This design was run with modified .lib files in place of the original ASAP7 PDK's. Gate delays, capacitances and power were changed (see the excerpt below), so these are not the results of the original ASAP7. The PDK's .lef, .gds and wire RC files are unchanged.

$ cat config.mk
export PLATFORM = asap7
export DESIGN_NAME = sbox_stream
export DESIGN_NICKNAME = d
export VERILOG_FILES = /design/src/rtl/sbox_stream.sv
export SDC_FILE = /design/constraint.sdc
export NUM_CORES = 1
export LEC_CHECK = 0
export BUFFER_PORTS_ARGS = -buffer_cell BUFx2_ASAP7_75t_R
export CORE_MARGIN = 1.5
export CORE_UTILIZATION = 57
export CORNER = WC
export DETAILED_ROUTE_END_ITERATION = 16
export GPL_TIMING_DRIVEN = 0
export PLACE_DENSITY_LB_ADDON = 0.05
export SLEW_MARGIN = 30
export SYNTH_ARGS = -nofsm -noshare
export SYNTH_HDL_FRONTEND = slang
export SYNTH_SLANG_ARGS = --single-unit
export WC_NLDM_LIB_FILES = /design/modified/asap7sc7p5t_AO_RVT_SS_nldm_211120.lib /design/modified/asap7sc7p5t_INVBUF_RVT_SS_nldm_220122.lib /design/modified/asap7sc7p5t_OA_RVT_SS_nldm_211120.lib /design/modified/asap7sc7p5t_SIMPLE_RVT_SS_nldm_211120.lib /design/modified/asap7sc7p5t_SEQ_RVT_SS_nldm_220123.lib
$ cat constraint.sdc
# times in ps, capacitances in fF
create_clock -name clk -period 840 [get_ports clk]
set_input_delay 84 -clock clk [delete_from_list [all_inputs] [get_ports clk]]
set_output_delay 84 -clock clk [all_outputs]
set_load 3 [all_outputs]
$ cat src/rtl/sbox_stream.sv
// rtl/sbox_stream.sv - runtime-configurable NPORTS x NPORTS stream switch box with registered outputs
module sbox_stream #(
  parameter int WIDTH  = 32,
  parameter int NPORTS = 4,
  localparam int SELW  = $clog2(NPORTS)
) (
  input  logic                    clk,
  input  logic                    reset,
  input  logic                    cfg_we,
  input  logic [SELW-1:0]         cfg_addr,
  input  logic [SELW-1:0]         cfg_sel,
  input  logic                    cfg_en,
  input  logic [NPORTS*WIDTH-1:0] in_data,
  input  logic [NPORTS-1:0]       in_valid,
  output logic [NPORTS-1:0]       in_ready,
  output logic [NPORTS*WIDTH-1:0] out_data,
  output logic [NPORTS-1:0]       out_valid,
  input  logic [NPORTS-1:0]       out_ready
);
  localparam logic [SELW:0] NP = (SELW+1)'(NPORTS);

  logic [SELW-1:0]   sel [NPORTS];
  logic [NPORTS-1:0] en;
  logic [NPORTS-1:0] can_load;
  logic [NPORTS-1:0] load;
  logic [NPORTS-1:0] has_cons;
  logic [NPORTS-1:0] cons_ok;
  logic [WIDTH-1:0]  mux_data [NPORTS];
  logic              cfg_ok;

  assign cfg_ok   = cfg_we & ({1'b0, cfg_addr} < NP) & ({1'b0, cfg_sel} < NP);
  assign can_load = ~out_valid | out_ready;

  // An input is ready only when every enabled output selecting it can load, so broadcast is all-or-none.
  always_comb begin
    has_cons = '0;
    cons_ok  = '1;
    for (int j = 0; j < NPORTS; j++) begin
      for (int i = 0; i < NPORTS; i++) begin
        if (en[i] && sel[i] == SELW'(j)) begin
          has_cons[j] = 1'b1;
          cons_ok[j]  = cons_ok[j] & can_load[i];
        end
      end
    end
  end

  assign in_ready = has_cons & cons_ok;

  always_comb begin
    load = '0;
    for (int i = 0; i < NPORTS; i++) begin
      mux_data[i] = '0;
      for (int j = 0; j < NPORTS; j++) begin
        if (sel[i] == SELW'(j)) begin
          mux_data[i] = in_data[j*WIDTH +: WIDTH];
          load[i]     = en[i] & in_valid[j] & in_ready[j];
        end
      end
    end
  end

  always_ff @(posedge clk or negedge reset) begin
    if (!reset) begin
      en        <= '0;
      out_valid <= '0;
      out_data  <= '0;
      for (int i = 0; i < NPORTS; i++) sel[i] <= SELW'(i);
    end else begin
      if (cfg_ok) begin
        sel[cfg_addr] <= cfg_sel;
        en[cfg_addr]  <= cfg_en;
      end
      for (int i = 0; i < NPORTS; i++) begin
        if (load[i]) begin
          out_data[i*WIDTH +: WIDTH] <= mux_data[i];
          out_valid[i]               <= 1'b1;
        end else if (out_ready[i]) begin
          out_valid[i] <= 1'b0;
        end
      end
    end
  end
endmodule

$ cat asap7_excerpts/config.mk
# Excerpt of asap7/config.mk
# A value set with ?= is a default, which the design's own settings replace.
export DONT_USE_CELLS          = *x1p*_ASAP7* *xp*_ASAP7*
export DONT_USE_CELLS          += SDF* ICG*
export IO_PLACER_H             ?= M4
export IO_PLACER_V             ?= M5
export PLACE_DENSITY ?= 0.60
export MIN_ROUTING_LAYER       ?= M2
export MIN_CLK_ROUTING_LAYER   ?= M4
export MAX_ROUTING_LAYER       ?= M7
$ cat asap7_excerpts/tech.lef
# Excerpt of asap7/lef/asap7_tech_1x_201209.lef
LAYER M1
  TYPE ROUTING ;
  DIRECTION VERTICAL ;
  PITCH 0.036 ;
  WIDTH 0.018 ;
END M1
LAYER M2
  TYPE ROUTING ;
  DIRECTION HORIZONTAL ;
  WIDTH 0.018 ;
  PITCH 0.045 0.036 ;
END M2
LAYER M3
  TYPE ROUTING ;
  DIRECTION VERTICAL ;
  PITCH 0.036 ;
  WIDTH 0.018 ;
END M3
LAYER M4
  TYPE ROUTING ;
  DIRECTION HORIZONTAL ;
  PITCH 0.048 ;
  WIDTH 0.024 ;
END M4
LAYER M5
  TYPE ROUTING ;
  DIRECTION VERTICAL ;
  PITCH 0.048 ;
  WIDTH 0.024 ;
END M5
LAYER M6
  TYPE ROUTING ;
  DIRECTION HORIZONTAL ;
  PITCH 0.064 ;
  WIDTH 0.032 ;
END M6
LAYER M7
  TYPE ROUTING ;
  DIRECTION VERTICAL ;
  PITCH 0.064 ;
  WIDTH 0.032 ;
  TYPE ROUTING ;
  DIRECTION VERTICAL ;
END M7
# Excerpt of asap7/lef/asap7sc7p5t_28_R_1x_220121a.lef
SITE asap7sc7p5t
  CLASS CORE ;
  SIZE 0.054 BY 0.270 ;
END asap7sc7p5t
$ cat asap7_excerpts/setRC.tcl
# Excerpt of asap7/setRC.tcl
# kohm/um and fF/um, for estimates until the routed wires are extracted.
set_layer_rc -layer M2 -resistance 4.62311E-02 -capacitance 1.84542E-01
set_layer_rc -layer M3 -resistance 3.63251E-02 -capacitance 1.53955E-01
set_layer_rc -layer M4 -resistance 2.03083E-02 -capacitance 1.89434E-01
set_layer_rc -layer M5 -resistance 1.93005E-02 -capacitance 1.71593E-01
set_layer_rc -layer M6 -resistance 1.18619E-02 -capacitance 1.76146E-01
set_layer_rc -layer M7 -resistance 1.25311E-02 -capacitance 1.47030E-01
set_wire_rc -signal -resistance 3.23151E-02 -capacitance 1.73323E-01
set_wire_rc -clock -resistance 5.13971E-02 -capacitance 1.44549E-01
$ cat asap7_excerpts/modified/cells.lib
/* Modified .lib (not the original ASAP7 values) */
/* An excerpt, not the whole library; the values are the modified ones that the flow read. It holds,
   for a selection of cell families, the type with the most total area after synthesis of the first
   run. Some cells of the worst setup path after layout of the first run are included. Some of that
   path's arcs have their delay table, with only the index points near the path's slews and loads.
   Where several tables fit an arc's edges, the slowest sets its delay; tables that set no delay on
   this path are left out. Further tables are examples, with their first few index points only. All
   files have the units and conditions of the first. Everything else is left out. */
/* /design/modified/asap7sc7p5t_AO_RVT_SS_nldm_211120.lib (modified) */
library (asap7sc7p5t_AO_RVT_SS_nldm_211120) {
  delay_model : table_lookup;
  capacitive_load_unit (1,ff);
  leakage_power_unit : "1pW";
  time_unit : "1ps";
  voltage_unit : "1V";
  nom_voltage : 0.63;
  lu_table_template (delay_template_7x7_x1) {
    variable_1 : input_net_transition;
    variable_2 : total_output_net_capacitance;
  }
  power_lut_template (power_template_7x7_x1) {
    variable_1 : input_transition_time;
    variable_2 : total_output_net_capacitance;
  }
  cell (AO21x1_ASAP7_75t_R) {
    area : 0.08748;
    leakage_power () {
      value : 3685.77;
    }
    pin (Y) {
      direction : output;
      function : "(A1 * A2) + (B)";
      internal_power () {
        related_pin : "B";
        when : "(!A1 * !A2)";
        rise_power (power_template_7x7_x1) {
          index_1 ("5, 10, 20");
          index_2 ("0.72, 1.44");
          values ( \
            "0.0751363, 0.0776012", \
            "0.0729599, 0.0755201", \
            "0.0689583, 0.0712235" \
          );
        }
      }
    }
    pin (A1) {
      direction : input;
      capacitance : 0.442475;
    }
    pin (A2) {
      direction : input;
      capacitance : 0.454297;
    }
    pin (B) {
      direction : input;
      capacitance : 0.455061;
    }
  }
  cell (AO32x1_ASAP7_75t_R) {
    area : 0.11664;
    pin (Y) {
      direction : output;
      function : "(A1 * A2 * A3) + (B1 * B2)";
      timing () {
        related_pin : "B1";
        timing_sense : positive_unate;
        timing_type : combinational;
        when : "(A1 * A2 * !A3 * B2)";
        cell_fall (delay_template_7x7_x1) {
          index_1 ("40, 80");
          index_2 ("0.72, 1.44");
          values ( \
            "71.8629, 79.0667", \
            "87.1787, 94.5947" \
          );
        }
      }
    }
    pin (A1) {
      direction : input;
      capacitance : 0.401601;
    }
    pin (A2) {
      direction : input;
      capacitance : 0.329254;
    }
    pin (A3) {
      direction : input;
      capacitance : 0.370792;
    }
    pin (B1) {
      direction : input;
      capacitance : 0.357237;
    }
    pin (B2) {
      direction : input;
      capacitance : 0.320861;
    }
  }
}
/* /design/modified/asap7sc7p5t_INVBUF_RVT_SS_nldm_220122.lib (modified) */
library (asap7sc7p5t_INVBUF_RVT_SS_nldm_211120) {
  lu_table_template (delay_template_7x7_x1) {
    variable_1 : input_net_transition;
    variable_2 : total_output_net_capacitance;
  }
  cell (BUFx12f_ASAP7_75t_R) {
    area : 0.26244;
    leakage_power () {
      value : 23196.6;
    }
    pin (Y) {
      direction : output;
      function : "A";
    }
    pin (A) {
      direction : input;
      capacitance : 1.97997;
    }
  }
  cell (BUFx2_ASAP7_75t_R) {
    area : 0.0729;
    pin (Y) {
      direction : output;
      function : "A";
      timing () {
        related_pin : "A";
        timing_sense : positive_unate;
        timing_type : combinational;
        cell_fall (delay_template_7x7_x1) {
          index_1 ("10, 20, 40, 80, 160, 320");
          index_2 ("1.44, 2.88, 5.76, 11.52, 23.04, 46.08");
          values ( \
            "43.7199, 50.6219, 62.4089, 83.9788, 125.842, 209.138", \
            "49.108, 56.0344, 67.8057, 89.4137, 131.32, 214.612", \
            "59.5839, 66.5218, 78.2463, 99.6302, 141.439, 224.674", \
            "76.1183, 83.516, 95.6917, 117.417, 159.172, 241.595", \
            "97.7361, 105.927, 118.741, 141.026, 183.051, 265.934", \
            "125.507, 134.686, 148.664, 171.718, 213.904, 297.218" \
          );
        }
      }
    }
    pin (A) {
      direction : input;
      capacitance : 0.460915;
    }
  }
  cell (BUFx6f_ASAP7_75t_R) {
    area : 0.1458;
    pin (Y) {
      direction : output;
      function : "A";
      timing () {
        related_pin : "A";
        timing_sense : positive_unate;
        timing_type : combinational;
        cell_fall (delay_template_7x7_x1) {
          index_1 ("20, 40, 80");
          index_2 ("5.76, 11.52");
          values ( \
            "47.9668, 56.3788", \
            "58.2533, 66.6212", \
            "73.7316, 82.5987" \
          );
        }
      }
    }
    pin (A) {
      direction : input;
      capacitance : 1.01851;
    }
  }
  cell (INVx1_ASAP7_75t_R) {
    area : 0.04374;
    leakage_power () {
      value : 1591.11;
    }
    pin (Y) {
      direction : output;
      function : "!A";
      timing () {
        related_pin : "A";
        timing_sense : negative_unate;
        timing_type : combinational;
        cell_rise (delay_template_7x7_x1) {
          index_1 ("5, 10, 20");
          index_2 ("0.72, 1.44, 2.88");
          values ( \
            "15.997, 23.5435, 38.4447", \
            "18.8459, 26.4444, 41.3627", \
            "24.4881, 32.2464, 47.1981" \
          );
        }
      }
    }
    pin (A) {
      direction : input;
      capacitance : 0.439862;
    }
  }
}
/* /design/modified/asap7sc7p5t_OA_RVT_SS_nldm_211120.lib (modified) */
library (asap7sc7p5t_OA_RVT_SS_nldm_211120) {
  lu_table_template (delay_template_7x7_x1) {
    variable_1 : input_net_transition;
    variable_2 : total_output_net_capacitance;
  }
  power_lut_template (power_template_7x7_x1) {
    variable_1 : input_transition_time;
    variable_2 : total_output_net_capacitance;
  }
  cell (OA21x2_ASAP7_75t_R) {
    area : 0.10206;
    pin (Y) {
      direction : output;
      function : "(A1 * B) + (A2 * B)";
      timing () {
        related_pin : "A1";
        timing_sense : positive_unate;
        timing_type : combinational;
        cell_fall (delay_template_7x7_x1) {
          index_1 ("20, 40");
          index_2 ("1.44, 2.88");
          values ( \
            "37.4944, 42.4834", \
            "41.956, 46.912" \
          );
        }
      }
    }
    pin (A1) {
      direction : input;
      capacitance : 0.507875;
    }
    pin (A2) {
      direction : input;
      capacitance : 0.537495;
    }
    pin (B) {
      direction : input;
      capacitance : 0.526292;
    }
  }
  cell (OAI21x1_ASAP7_75t_R) {
    area : 0.11664;
    leakage_power () {
      value : 2940.18;
    }
    pin (Y) {
      direction : output;
      function : "(!A1 * !A2) + (!B)";
      internal_power () {
        related_pin : "B";
        when : "(!A1 * A2)";
        rise_power (power_template_7x7_x1) {
          index_1 ("5, 10, 20");
          index_2 ("0.72, 1.44");
          values ( \
            "0.17441, 0.176592", \
            "0.17131, 0.173487", \
            "0.167129, 0.170062" \
          );
        }
      }
    }
    pin (A1) {
      direction : input;
      capacitance : 1.01796;
    }
    pin (A2) {
      direction : input;
      capacitance : 0.865623;
    }
    pin (B) {
      direction : input;
      capacitance : 1.15588;
    }
  }
}
/* /design/modified/asap7sc7p5t_SIMPLE_RVT_SS_nldm_211120.lib (modified) */
library (asap7sc7p5t_SIMPLE_RVT_SS_nldm_211120) {
  lu_table_template (delay_template_7x7_x1) {
    variable_1 : input_net_transition;
    variable_2 : total_output_net_capacitance;
  }
  cell (AND3x1_ASAP7_75t_R) {
    area : 0.08748;
    leakage_power () {
      value : 2382.32;
    }
    pin (Y) {
      direction : output;
      function : "(A * B * C)";
      timing () {
        related_pin : "A";
        timing_sense : positive_unate;
        timing_type : combinational;
        cell_rise (delay_template_7x7_x1) {
          index_1 ("5, 10");
          index_2 ("0.72, 1.44, 2.88");
          values ( \
            "46.6027, 55.0804, 69.788", \
            "48.3618, 56.7896, 71.5392" \
          );
        }
      }
    }
    pin (A) {
      direction : input;
      capacitance : 0.515748;
    }
    pin (B) {
      direction : input;
      capacitance : 0.480465;
    }
    pin (C) {
      direction : input;
      capacitance : 0.479722;
    }
  }
  cell (NAND2x1_ASAP7_75t_R) {
    area : 0.08748;
    leakage_power () {
      value : 1529.85;
    }
    pin (Y) {
      direction : output;
      function : "(!A) + (!B)";
      timing () {
        related_pin : "A";
        timing_sense : negative_unate;
        timing_type : combinational;
        cell_rise (delay_template_7x7_x1) {
          index_1 ("5, 10");
          index_2 ("0.72, 1.44, 2.88");
          values ( \
            "22.0405, 29.0292, 42.7122", \
            "24.4614, 31.5102, 45.2499" \
          );
        }
      }
    }
    pin (A) {
      direction : input;
      capacitance : 0.860156;
    }
    pin (B) {
      direction : input;
      capacitance : 0.859733;
    }
  }
  cell (NOR2x1_ASAP7_75t_R) {
    area : 0.08748;
    leakage_power () {
      value : 2312.83;
    }
    pin (Y) {
      direction : output;
      function : "(!A * !B)";
      timing () {
        related_pin : "A";
        timing_sense : negative_unate;
        timing_type : combinational;
        cell_rise (delay_template_7x7_x1) {
          index_1 ("5, 10, 20");
          index_2 ("0.72, 1.44, 2.88");
          values ( \
            "16.8731, 22.4997, 33.6301", \
            "18.8479, 24.5163, 35.6925", \
            "22.2667, 27.9774, 39.2215" \
          );
        }
      }
    }
    pin (A) {
      direction : input;
      capacitance : 0.799174;
    }
    pin (B) {
      direction : input;
      capacitance : 0.812306;
    }
  }
  cell (OR3x1_ASAP7_75t_R) {
    area : 0.08748;
    leakage_power () {
      value : 1478.14;
    }
    pin (Y) {
      direction : output;
      function : "(A) + (B) + (C)";
      timing () {
        related_pin : "A";
        timing_sense : positive_unate;
        timing_type : combinational;
        cell_rise (delay_template_7x7_x1) {
          index_1 ("5, 10");
          index_2 ("0.72, 1.44");
          values ( \
            "31.3788, 39.3282", \
            "34.2235, 42.2119" \
          );
        }
      }
    }
    pin (A) {
      direction : input;
      capacitance : 0.466802;
    }
    pin (B) {
      direction : input;
      capacitance : 0.434268;
    }
    pin (C) {
      direction : input;
      capacitance : 0.43471;
    }
  }
  cell (TIEHIx1_ASAP7_75t_R) {
    area : 0.04374;
    leakage_power () {
      value : 2.39246;
    }
    pin (H) {
      direction : output;
      function : "1";
    }
  }
}
/* /design/modified/asap7sc7p5t_SEQ_RVT_SS_nldm_220123.lib (modified) */
library (asap7sc7p5t_SEQ_RVT_SS_nldm_220123) {
  lu_table_template (delay_template_7x7) {
    variable_1 : input_net_transition;
    variable_2 : total_output_net_capacitance;
  }
  power_lut_template (passive_power_template_7x1) {
    variable_1 : input_transition_time;
  }
  cell (DFFASRHQNx1_ASAP7_75t_R) {
    area : 0.37908;
    leakage_power () {
      value : 6407.02;
    }
    pin (QN) {
      direction : output;
      function : "IQN";
      timing () {
        related_pin : "CLK";
        timing_sense : non_unate;
        timing_type : rising_edge;
        cell_fall (delay_template_7x7) {
          index_1 ("20, 40, 80");
          index_2 ("0.72, 1.44, 2.88");
          values ( \
            "77.2911, 85.7067, 98.4897", \
            "83.5059, 91.9206, 104.712", \
            "93.42, 101.867, 114.66" \
          );
        }
      }
    }
    pin (CLK) {
      direction : input;
      capacitance : 0.420963;
      internal_power () {
        when : "(!D * !RESETN * !SETN * !QN)";
        rise_power (passive_power_template_7x1) {
          index_1 ("5, 10, 20");
          values ( \
            "0.171937, 0.170664, 0.168647" \
          );
        }
      }
    }
    pin (D) {
      direction : input;
      capacitance : 0.511977;
    }
    pin (RESETN) {
      direction : input;
      capacitance : 0.682904;
    }
    pin (SETN) {
      direction : input;
      capacitance : 0.995618;
    }
    ff (IQN,IQNN) {
      clear : "!SETN";
      clocked_on : "CLK";
      next_state : "!D";
      preset : "!RESETN";
    }
  }
}
The following results are with the modified .lib, not the original.
== Use of the excerpt's cells after synthesis of the first run ==
{| class="wikitable"
|+ Cells by type
! cell !! count !! total area (um^2)
|-
| DFFASRHQNx1 || 144 || 54.588
|-
| AO21x1 || 268 || 23.445
|-
| OAI21x1 || 132 || 15.396
|-
| NOR2x1 || 143 || 12.510
|-
| OR3x1 || 129 || 11.285
|-
| NAND2x1 || 128 || 11.197
|-
| INVx1 || 207 || 9.054
|-
| BUFx12f || 24 || 6.299
|-
| BUFx2 || 84 || 6.124
|-
| AO32x1 || 10 || 1.166
|-
| BUFx6f || 8 || 1.166
|-
| AND3x1 || 11 || 0.962
|-
| OA21x2 || 2 || 0.204
|-
| TIEHIx1 || 1 || 0.044
|-
| types not in the excerpt (12) || 189 || 21.199
|-
| all cells || 1480 || 174.639
|}

== Worst setup path after layout of the first run, arc by arc ==
Loads are pin plus wire capacitance. Wire resistance can move a delay away from a plain table lookup.

* Kind: flip-flop to output port
* Clock arrival at the launching flip-flop: 196.9 ps

{| class="wikitable"
|+ Arcs
! cell !! pins !! edge in and out !! input wire delay (ps) !! input transition (ps) !! fanout !! load capacitance (fF) !! cell delay (ps)
|-
| DFFASRHQNx1 || CLK->QN || rise->fall || 0.0 || 38.2 || 1 || 1.06 || 86.9
|-
| BUFx6f || A->Y || fall->fall || 0.1 || 35.1 || 8 || 6.75 || 56.7
|-
| BUFx2 || A->Y || fall->fall || 1.8 || 29.6 || 10 || 12.77 || 96.8
|-
| BUFx2 || A->Y || fall->fall || 0.4 || 112.0 || 10 || 7.80 || 111.9
|-
| AO32x1 || B1->Y || fall->fall || 1.3 || 75.5 || 1 || 0.58 || 84.0
|-
| OA21x2 || A1->Y || fall->fall || 0.0 || 24.6 || 1 || 1.10 || 37.3
|-
| BUFx2 || A->Y || fall->fall || 0.2 || 15.0 || 1 || 3.22 || 54.5
|}

* Arrival time: 729.1 ps
* Required time: 756.0 ps
* Slack: 26.9 ps

The following results are with the modified .lib, not the original.
==> flow_metrics.tcl, run 1 <==
set metrics [dict create \
    run_status "finished clean" \
    register_area_sq_um 54.6 \
    numCtsBuffers 17 \
    yosys-top-cells-area "DFFASRHQNx1, AO21x1, OAI21x1, OA211x2, NOR2x1" \
    wl_m3_um 2670 \
    multi_input_area_sq_um 95.6 \
    first_global_vias 14502 \
    netSwitchingPower_w 0.000444 \
    final_common_cell "BUFx2" \
    ant_nets 0 \
    cp_data_required_time_ps 756 \
    finish.net_count 2095 \
    diodes 0 \
    port_buffers 279 \
    ys_seq_area_frac 0.313 \
    wl_um 5710 \
    gp_congestion 0.618 \
    num_vias 16440 \
    synth_cell_type_count 26 \
    p_leak_nw 4160 \
    drtIter0Drc 537 \
    synth.avg_cell_area_sq_um 0.118 \
    synth-adder-area-share 0 \
    drive_gt1_frac 0.315 \
    intPower_w 0.000563 \
    hold_depth 5 \
    fp-row-count 64 \
    cts_max_path_buffers 2 \
    rr_worst_depth 9 \
    fin_worst_skew_ps 13.2 \
    die_width_um 20.5 \
    die-height_um 20.5 \
    layout_common_cells "BUFx2, AO21x1, INVx1, DFFASRHQNx1, TIEHIx1" \
    synth-compound-area-share 0.318 \
    worstPathArrival_ps 729 \
    timing.rr.start "sel[6]" \
    cp-start-kind "flop" \
    ys_async_sr_fraction 1.00 \
    route.detailed.drc 0 \
    min_from "in_data[71]" \
    vdd_ir_drop_max_uv 1830 \
    pin_count 280 \
    hp-class "in2reg" \
    grt_overflow 0 \
    grt_start_max_net_pins 37 \
    rrSetupSlack_ps 72 \
    comb_power_share 0.599 \
    fp.dieArea_sq_um 420 \
    rsz0062_at_grt "no" \
    synth_cells 1480 \
    synth_simple_gate_area_frac 0.230 \
    synth_top_cell_by_area "DFFASRHQNx1" \
    synth_ff_type "DFFASRHQNx1" \
    max_cap_viol_count 0 \
    r2r_end "out_valid[0]" \
    routed_via_density 7.86 \
    wl_m2_um 1810 \
    hold_violations 0 \
    tns_ps 0 \
    power.share.switching 0.439 \
    core_sq_um 301 \
    worst_slew_pin_slew_ps 181 \
    clock_latency_ps 197 \
    track_usage 0.160 \
    relSlewSlack 0.434 \
    cts_tree "done" \
    power_density_nw_per_um2 4730 \
    cts_sinks 144 \
    path_clk_slew_ps 39 \
    postLayoutCoreUtil 0.709 \
    min_period_ps 813 \
    drtPass1Iterations 4 \
    synth_xor_area_frac 0 \
    syn_area_sq_um 175 \
    grt_pass1_wl_um 8250 \
    cp_max_fo 10 \
    synth_comb_area_leader "compound AO/OA/AOI/OAI gates" \
    slew_violations 0 \
    post-route-period-util 0.968 \
    initial_core_util 0.579 \
    crit_type "reg2out" \
    htree_levels 4 \
    hpwl_um 4290 \
    ys_ff_latch 144 \
    end_kind "primary output" \
    wl_per_cell_um 2.73 \
    synthDominantCellAreaShare 0.313 \
    fillers 1775 \
    wl_m4_um 945 \
    root_buffer "BUFx4" \
    max_freq_mhz 1230 \
    area_growth_syn_to_layout_pct 22.4 \
    hold_end "out_data[71]" \
    ys.warnings.count 1 \
    seqPwrFrac 0.257 \
    p_clk_frac 0.144 \
    setup_viol 0 \
]
## state kept, by name, indices dropped and copies added (netlist names)
signal,cells
en,4
out_data,128
out_valid,4
sel,8
## power groups by stage
stage	Clock (W)	Sequential, W	Combinational [W]
finish	0.000146	0.000260	0.000605
global route	0.000151	0.000264	0.000630
CTS	0.000146	0.000259	0.000603
detailed placement	0	0.000262	0.000597
global placement	0	0.000262	0.000591
floorplan	0	0.000251	0.000438
## metrics by stage
step / hold slack [ps] / total power (W) / setup WS, ps / cells / cell area (sq um)
5_1_grt: 0.320 / 0.00104 / 14.8 / 2091 / 214
3_3_place_gp: 87.1 / 0.000852 / -83.5 / 2030 / 205
4_1_cts: 1.81 / 0.00101 / 36.3 / 2087 / 213
3_5_place_dp: 89.6 / 0.000859 / 124 / 2034 / 206
6_report: 5.90 / 0.00101 / 26.9 / 2091 / 214
2_1_floorplan: 45.4 / 0.000689 / 219 / 1623 / 181
## timing repair
item	4_1_cts	5_1_grt
setup buffers	0	0
hold endpoints to repair	88	2
hold buffers	22	2
resized for setup	0	0
## worst max path at each step
stage	start	to	cells past startpoint
CTS	sel[7]	in_ready[1]	6
floorplan	sel[6]	out_data[66]	8
detailed placement	sel[6]	out_data[3]	8
global placement	reset	sel[1]	1
global route	sel[7]	in_ready[1]	6
finish	sel[7]	in_ready[1]	6
## Yosys cell counts, types with 3 or more instances
library cell / number
BUFx2: 84
DFFASRHQNx1: 144
NOR2x1: 143
NAND2x1: 128
AO32x1: 10
OR3x1: 129
AO21x1: 268
AND4x1: 9
BUFx3: 16
INVx2: 3
AND3x1: 11
OAI21x1: 132
NOR2x2: 4
BUFx6f: 8
INVx1: 207
OA211x2: 128
OR5x1: 16
AND2x2: 5
BUFx12f: 24
## cell type report
type                    instances  share of cell area
clock buffers                  17              0.0158
inverters                     212              0.0439
clock inverters                14             0.00914
flip-flops and latches        144               0.255
plain buffers                 132              0.0701
well taps                     128              0.0175
multi-input cells             991               0.448
repair buffers                309               0.111
tie cells                     144              0.0295
## routing by layer
metal | track usage | share of wire | up-vias
M5 | 0.0476 | 0.048 | 0
M2 | 0.369 | 0.32 | 8677
M7 | 0 | 0 | -
M6 | 0 | 0 | 0
M1 | - | - | 5812
M3 | 0.316 | 0.47 | 1714
M4 | 0.0519 | 0.17 | 237
## cells by family after synthesis
family                 Yosys count
flip-flops                     144
other                            1
AO/OA/AOI/OAI                  543
buffers and inverters          344
AND/OR/NAND/NOR                448
## worst max-delay path, cell delays in order (launching register included)
cell and delay, ps:
DFFASRHQNx1 87, BUFx6f 57, BUFx2 97, BUFx2 112, AO32x1 84, OA21x2 37
BUFx2 55
No activity file was read; power rests on OpenSTA's default activity.
==> inputs of run 2 (changes only) <==
--- a/config.mk
+++ b/config.mk
@@ -7,7 +7,7 @@
 export LEC_CHECK = 0
 export BUFFER_PORTS_ARGS = -buffer_cell BUFx2_ASAP7_75t_R
 export CORE_MARGIN = 1.5
-export CORE_UTILIZATION = 57
+export CORE_UTILIZATION = 30
 export CORNER = WC
 export DETAILED_ROUTE_END_ITERATION = 16
 export GPL_TIMING_DRIVEN = 0
==> constraint.sdc (replaced) <==
# times in ps, capacitances in fF
create_clock -name clk -period 655 [get_ports clk]
set_input_delay 65.5 -clock clk [delete_from_list [all_inputs] [get_ports clk]]
set_output_delay 65.5 -clock clk [all_outputs]
set_load 3 [all_outputs]
The following results are with the modified .lib, not the original.
==> flow_metrics.tcl, run 2 (synthesis results as in run 1) <==
set metrics [dict create \
    largest_register_ffs 128 \
    max_freq_mhz 1450 \
    use_m4 0.0370 \
    grt_start_max_net_pins 34 \
    root_buffer "BUFx8" \
    path_clk_slew_ps 31 \
    path_common_cell "BUFx6f" \
    grt_overflow 0 \
    cts_sinks 144 \
    run_status "finished, violations left" \
    numCtsBuffers 17 \
    post-route-period-util 1.05 \
    final_common_cell "BUFx2" \
    timing.rr.start "sel[6]" \
    fin_worst_skew_ps 12.2 \
    initial_core_util 0.305 \
    num_vias 16691 \
    max_cap_viol_count 0 \
    register_area_sq_um 54.6 \
    power.share.switching 0.424 \
    core_sq_um 572 \
    finish.net_count 2145 \
    wl_per_cell_um 3.27 \
    top_usage_layer "M2" \
    hp-class "in2reg" \
    first_global_vias 14800 \
    setup_ws_ps -33.0 \
    seqPwrFrac 0.240 \
    port_buffers 279 \
    routed_via_density 7.62 \
    slowest_stage "OR5x1" \
    track_usage 0.115 \
    multi_input_area_sq_um 95.7 \
    drtPass1Iterations 4 \
    cp-start-kind "flop" \
    use_m2 0.274 \
    slowest_delay_ps 121 \
    clock_latency_ps 179 \
    die-height_um 27.1 \
    intPower_w 0.000796 \
    min_period_ps 688 \
    rr_worst_depth 8 \
    cts_tree "done" \
    hold_depth 5 \
    hold_violations 0 \
    vdd_ir_drop_max_uv 1660 \
    comb_power_share 0.586 \
    cp_data_required_time_ps 801 \
    drtIter0Drc 433 \
    cp_max_fo 10 \
    p_total_w 0.00139 \
    tns_ps -2489 \
    gp_congestion 0.590 \
    top_register "out_data" \
    fillers 3197 \
    end_kind "flop" \
    crit_type "reg2reg" \
    use_m3 0.219 \
    hold_ws_ps 7.20 \
    worstPathArrival_ps 834 \
    wl_um 7170 \
    layout_common_cells "BUFx2, AO21x1, INVx1, DFFASRHQNx1, TIEHIx1" \
    fp-row-count 88 \
    setup_viol 127 \
    area_growth_syn_to_layout_pct 28.4 \
    cts_max_path_buffers 2 \
    grt_pass1_wl_um 9970 \
    slew_violations 0 \
    violations "setup timing" \
    hpwl_um 5350 \
    fp.dieArea_sq_um 736 \
    route.detailed.drc 0 \
    diodes 0 \
    relSlewSlack 0.500 \
    rsz0062_at_grt "yes" \
    power_density_nw_per_um2 6210 \
    ant_nets 0 \
    reg_top3 "out_data x128, sel x8" \
    crit_chain "BUFx6f, OR5x1, AND4x2, AO32x1, BUFx6f, BUFx12f, OR3x1, OAI21x1" \
    htree_levels 4 \
    pin_count 280 \
    min_from "in_data[60]" \
    p_clk_frac 0.174 \
    drive_gt1_frac 0.334 \
    netSwitchingPower_w 0.000591 \
    p_leak_nw 4760 \
    worst_slew_pin_slew_ps 160 \
    die_width_um 27.1 \
    setup.worst_path.start "sel[6]" \
]
==> run 2: cell types whose count changed in the layout (fill, tap and decap cells not counted), moves of 3 or more <==
cell,delta
INVx5,-4
BUFx12f,+14
BUFx16f,+17
INVx4,+5
INVx2,+3
BUFx10,-16
BUFx6f,+17
BUFx2,+15
==> run 2: power by group through the flow <==
stage                     logic (W)  clock network [W]  registers (W)
after floorplan            0.000561                  0       0.000321
after global placement     0.000781                  0       0.000340
after detailed placement   0.000786                  0       0.000337
after CTS                  0.000815           0.000246       0.000335
after global routing       0.000857           0.000255       0.000341
final                      0.000815           0.000242       0.000334
==> run 2: final cells by class <==
| type | instances | share of cell area |
|---|---|---|
| plain buffers | 128 | 0.0757 |
| clock buffers | 17 | 0.0237 |
| clock inverters | 14 | 0.00390 |
| inverters | 212 | 0.0432 |
| multi-input cells | 991 | 0.427 |
| flip-flops and latches | 144 | 0.243 |
| well taps | 176 | 0.0229 |
| tie cells | 144 | 0.0281 |
| repair buffers | 363 | 0.132 |
==> run 2: worst max-delay path: cells and delay by family (launching register included) <==
family,cells,cell delay (ps)
buffers and inverters,3,188
AOI/OAI and AO/OA,2,88
and+or+nand+nor,3,268
DFF,1,104
==> run 2: what timing repair did <==
action | 4_1_cts | 5_1_grt
setup buffers | 12 | 4
endpoints found under the hold margin | 66 | 20
endpoints found under the setup margin | 136 | 135
hold buffers | 39 | 16
gates cloned | 6 | 2
resized for setup | 108 | 7
pin swaps | 44 | 20
==> run 2: worst paths after layout <==
kind	to	slack (ps)
setup / recovery	out_data[75]	-33
hold / removal	out_data[124]	7
setup reg to reg	out_data[75]	-33
hold reg to reg	out_valid[3]	92
max in group asynchronous	sel[4]	383
min in group asynchronous	out_data[83]	21
==> run 2: stage by stage <==
step	util	setup WS (ps)	std cells	area (sq um)
5_1_grt	0.392	-54.4	2189	224
3_3_place_gp	0.361	-338	2078	206
3_5_place_dp	0.364	-108	2083	208
2_1_floorplan	-	33.8	1623	181
6_report	0.392	-33.0	2189	224
4_1_cts	0.389	-37.8	2167	222
==> run 2: per-layer routing <==
layer / part of all wire / up-vias / routed length (um)
M7: 0 / - / 0
M5: 0.039 / 2 / 277
M4: 0.084 / 207 / 600
M1: - / 5912 / -
M3: 0.46 / 1109 / 3290
M6: 0 / 0 / 0
M2: 0.42 / 9461 / 3000
==> inputs of run 3 (changes only) <==
--- a/config.mk
+++ b/config.mk
@@ -5,6 +5,7 @@
 export SDC_FILE = /design/constraint.sdc
 export NUM_CORES = 1
 export LEC_CHECK = 0
+export ABC_AREA = 1
 export BUFFER_PORTS_ARGS = -buffer_cell BUFx2_ASAP7_75t_R
 export CORE_MARGIN = 1.5
 export CORE_UTILIZATION = 30
The following results are with the modified .lib, not the original.
==> flow_metrics.tcl, run 3 <==
set metrics [dict create \
    run_status "finished, violations left" \
    violations "setup timing" \
    root_buffer "BUFx8" \
    port_buffers 279 \
    ys_async_sr_fraction 1.00 \
    r2r_end "out_data[90]" \
    fillers 3052 \
    setup_viol 123 \
    rrSetupSlack_ps -54 \
    max_freq_mhz 1410 \
    drtIter0Drc 288 \
    hold_ws_ps 6.61 \
    top_register "out_data" \
    die-height_um 26.7 \
    synth.avg_cell_area_sq_um 0.132 \
    post-route-period-util 1.08 \
    drtPass1Iterations 5 \
    min_from "in_data[38]" \
    ys_ff_latch 144 \
    route.detailed.drc 0 \
    slowest_delay_ps 112 \
    synthDominantCellAreaShare 0.323 \
    synth_comb_area_leader "compound AO/OA/AOI/OAI gates" \
    instances_no_fill 2117 \
    layout_common_cells "BUFx2, OAI21x1, INVx1, DFFASRHQNx1, TIEHIx1" \
    fin_worst_skew_ps 23.7 \
    relSlewSlack 0.357 \
    hold_end "out_data[38]" \
    slowest_stage "DFFASRHQNx1" \
    cp_data_required_time_ps 800 \
    hold_violations 0 \
    ys.warnings.count 1 \
    postLayoutCoreUtil 0.412 \
    cp_max_fo 10 \
    grt_pass1_wl_um 9640 \
    numCtsBuffers 17 \
    synth_cells 1281 \
    setup_ws_ps -53.9 \
    first_global_vias 14290 \
    dp_cells 1886 \
    reg_top3 "out_data x128, sel x8" \
    path_common_cell "OAI21x1" \
    min_period_ps 709 \
    end_kind "flop" \
    num_vias 15907 \
    synth_simple_gate_area_frac 0.0902 \
    core_sq_um 557 \
    ant_nets 0 \
    fp-row-count 87 \
    synth-compound-area-share 0.457 \
    crit_type "reg2reg" \
    drive_gt1_frac 0.362 \
    worstPathArrival_ps 854 \
    track_usage 0.117 \
    grt_start_max_net_pins 34 \
    synth_cell_type_count 33 \
    gp_congestion 0.639 \
    die_width_um 26.7 \
    register_area_sq_um 54.6 \
    cts_tree "done" \
    syn_area_sq_um 169 \
    path_clk_slew_ps 29 \
    rsz0062_at_grt "yes" \
    htree_levels 4 \
    final_common_cell "BUFx2" \
    routed_via_density 7.51 \
    power_density_nw_per_um2 5530 \
    synth-adder-area-share 0 \
    synth_xor_area_frac 0 \
    p_total_w 0.00127 \
    ys_seq_area_frac 0.323 \
    synth_most_common_cell "OAI21x1" \
    pin_count 280 \
    diodes 0 \
    grt_overflow 0 \
    area_growth_syn_to_layout_pct 35.7 \
    cts_sinks 144 \
    synth_commonest_cells "OAI21x1, INVx1, DFFASRHQNx1, AO21x1, AO22x1" \
    vdd_ir_drop_max_uv 1540 \
    hold_depth 6 \
    largest_register_ffs 128 \
    cts_max_path_buffers 2 \
    cp-start-kind "flop" \
    worst_slew_pin_slew_ps 206 \
    timing.rr.start "sel[6]" \
    clock_latency_ps 189 \
    hpwl_um 5560 \
    max_cap_viol_count 0 \
    hp-class "in2reg" \
    yosys-top-cells-area "DFFASRHQNx1, OAI21x1, AO22x1, OAI22x1, INVx1" \
    crit_chain "INVx4, BUFx6f, NOR2x2, NAND2x2, NAND2x1, OAI21x1, BUFx6f, NOR3x2, NOR2x2, OAI21x1, BUFx12f, OAI21x1" \
    synth_top_cell_by_area "DFFASRHQNx1" \
    wl_um 6990 \
    multi_input_area_sq_um 93.6 \
    fp.dieArea_sq_um 714 \
    slew_violations 0 \
    finish.net_count 2075 \
    initial_core_util 0.303 \
    rr_worst_depth 12 \
    p_leak_nw 4940 \
    wl_per_cell_um 3.30 \
    synth_ff_type "DFFASRHQNx1" \
]
## run 3: cell types whose count changed after synthesis, moves of 42 or more
cell	previous run	this run
OA211x2	128	0
OR3x1	129	7
NAND2x1	128	47
NOR2x1	143	36
AO22x1	0	113
AO21x1	268	120
INVx1	207	249
OAI22x1	0	78
OAI21x1	132	269
## run 3: worst max-delay path by stage
stage	from	end	slack (ps)	cells after the start
2_1_floorplan	sel[6]	out_data[33]	23	10
3_3_place_gp	reset	sel[4]	-305	1
3_5_place_dp	sel[6]	out_data[94]	-135	10
4_1_cts	sel[6]	out_data[80]	-51	13
5_1_grt	sel[6]	out_data[94]	-79	12
6_report	sel[6]	out_data[90]	-54	12
## run 3: routing by layer
metal  global-route usage  wire length, um  vias to the layer above
M7                      0                0                        -
M6                      0                0                        4
M5                 0.0504              451                        6
M4                 0.0501              708                      275
M3                  0.213             3080                     1115
M2                  0.263             2740                     8896
M1                      -                -                     5611
## run 3: per-stage QoR
step	instance area, sq um	setup slack, ps	setup TNS (ps)
floorplan	175	23.2	0
global placement	201	-305	-33223
detailed placement	203	-135	-15137
CTS	225	-50.7	-3532
global route	229	-78.9	-7045
finish	229	-53.9	-4168
## run 3: layout make-up
cell class	count	share of cell area
Multi-Input combinational cell	782	0.408
Inverter	260	0.0537
Tie cell	144	0.0275
Sequential cell	144	0.238
Tap cell	174	0.0221
Clock inverter	14	0.00382
Timing Repair Buffer	491	0.180
Clock buffer	17	0.0232
Buffer	91	0.0434
## run 3: cell families after synthesis
family | after synthesis
buf+inv | 354
other cells | 1
compound gates | 645
flops | 144
simple gates | 137
## run 3: worst max-delay path: cells and delay by family (launching register included)
kind                   cells  cell delay (ps)
DFF                        1              112
buffers and inverters      4              235
and+or+nand+nor            5              186
AOI/OAI and AO/OA          3              131
## run 3: what timing repair did
action / in CTS / in global routing
hold endpoints to repair: 174 / 8
endpoints found under the setup margin: 136 / 133
gates cloned: 7 / 1
pin swaps: 26 / 19
hold buffers: 112 / 9
setup buffers: 49 / 26
resized for setup: 81 / 39
## run 3: power by group
part           switching, W  internal (W)  total (W)
clock             0.0000863      0.000152   0.000238
combinational      0.000396      0.000285   0.000685
sequential        0.0000725      0.000272   0.000345
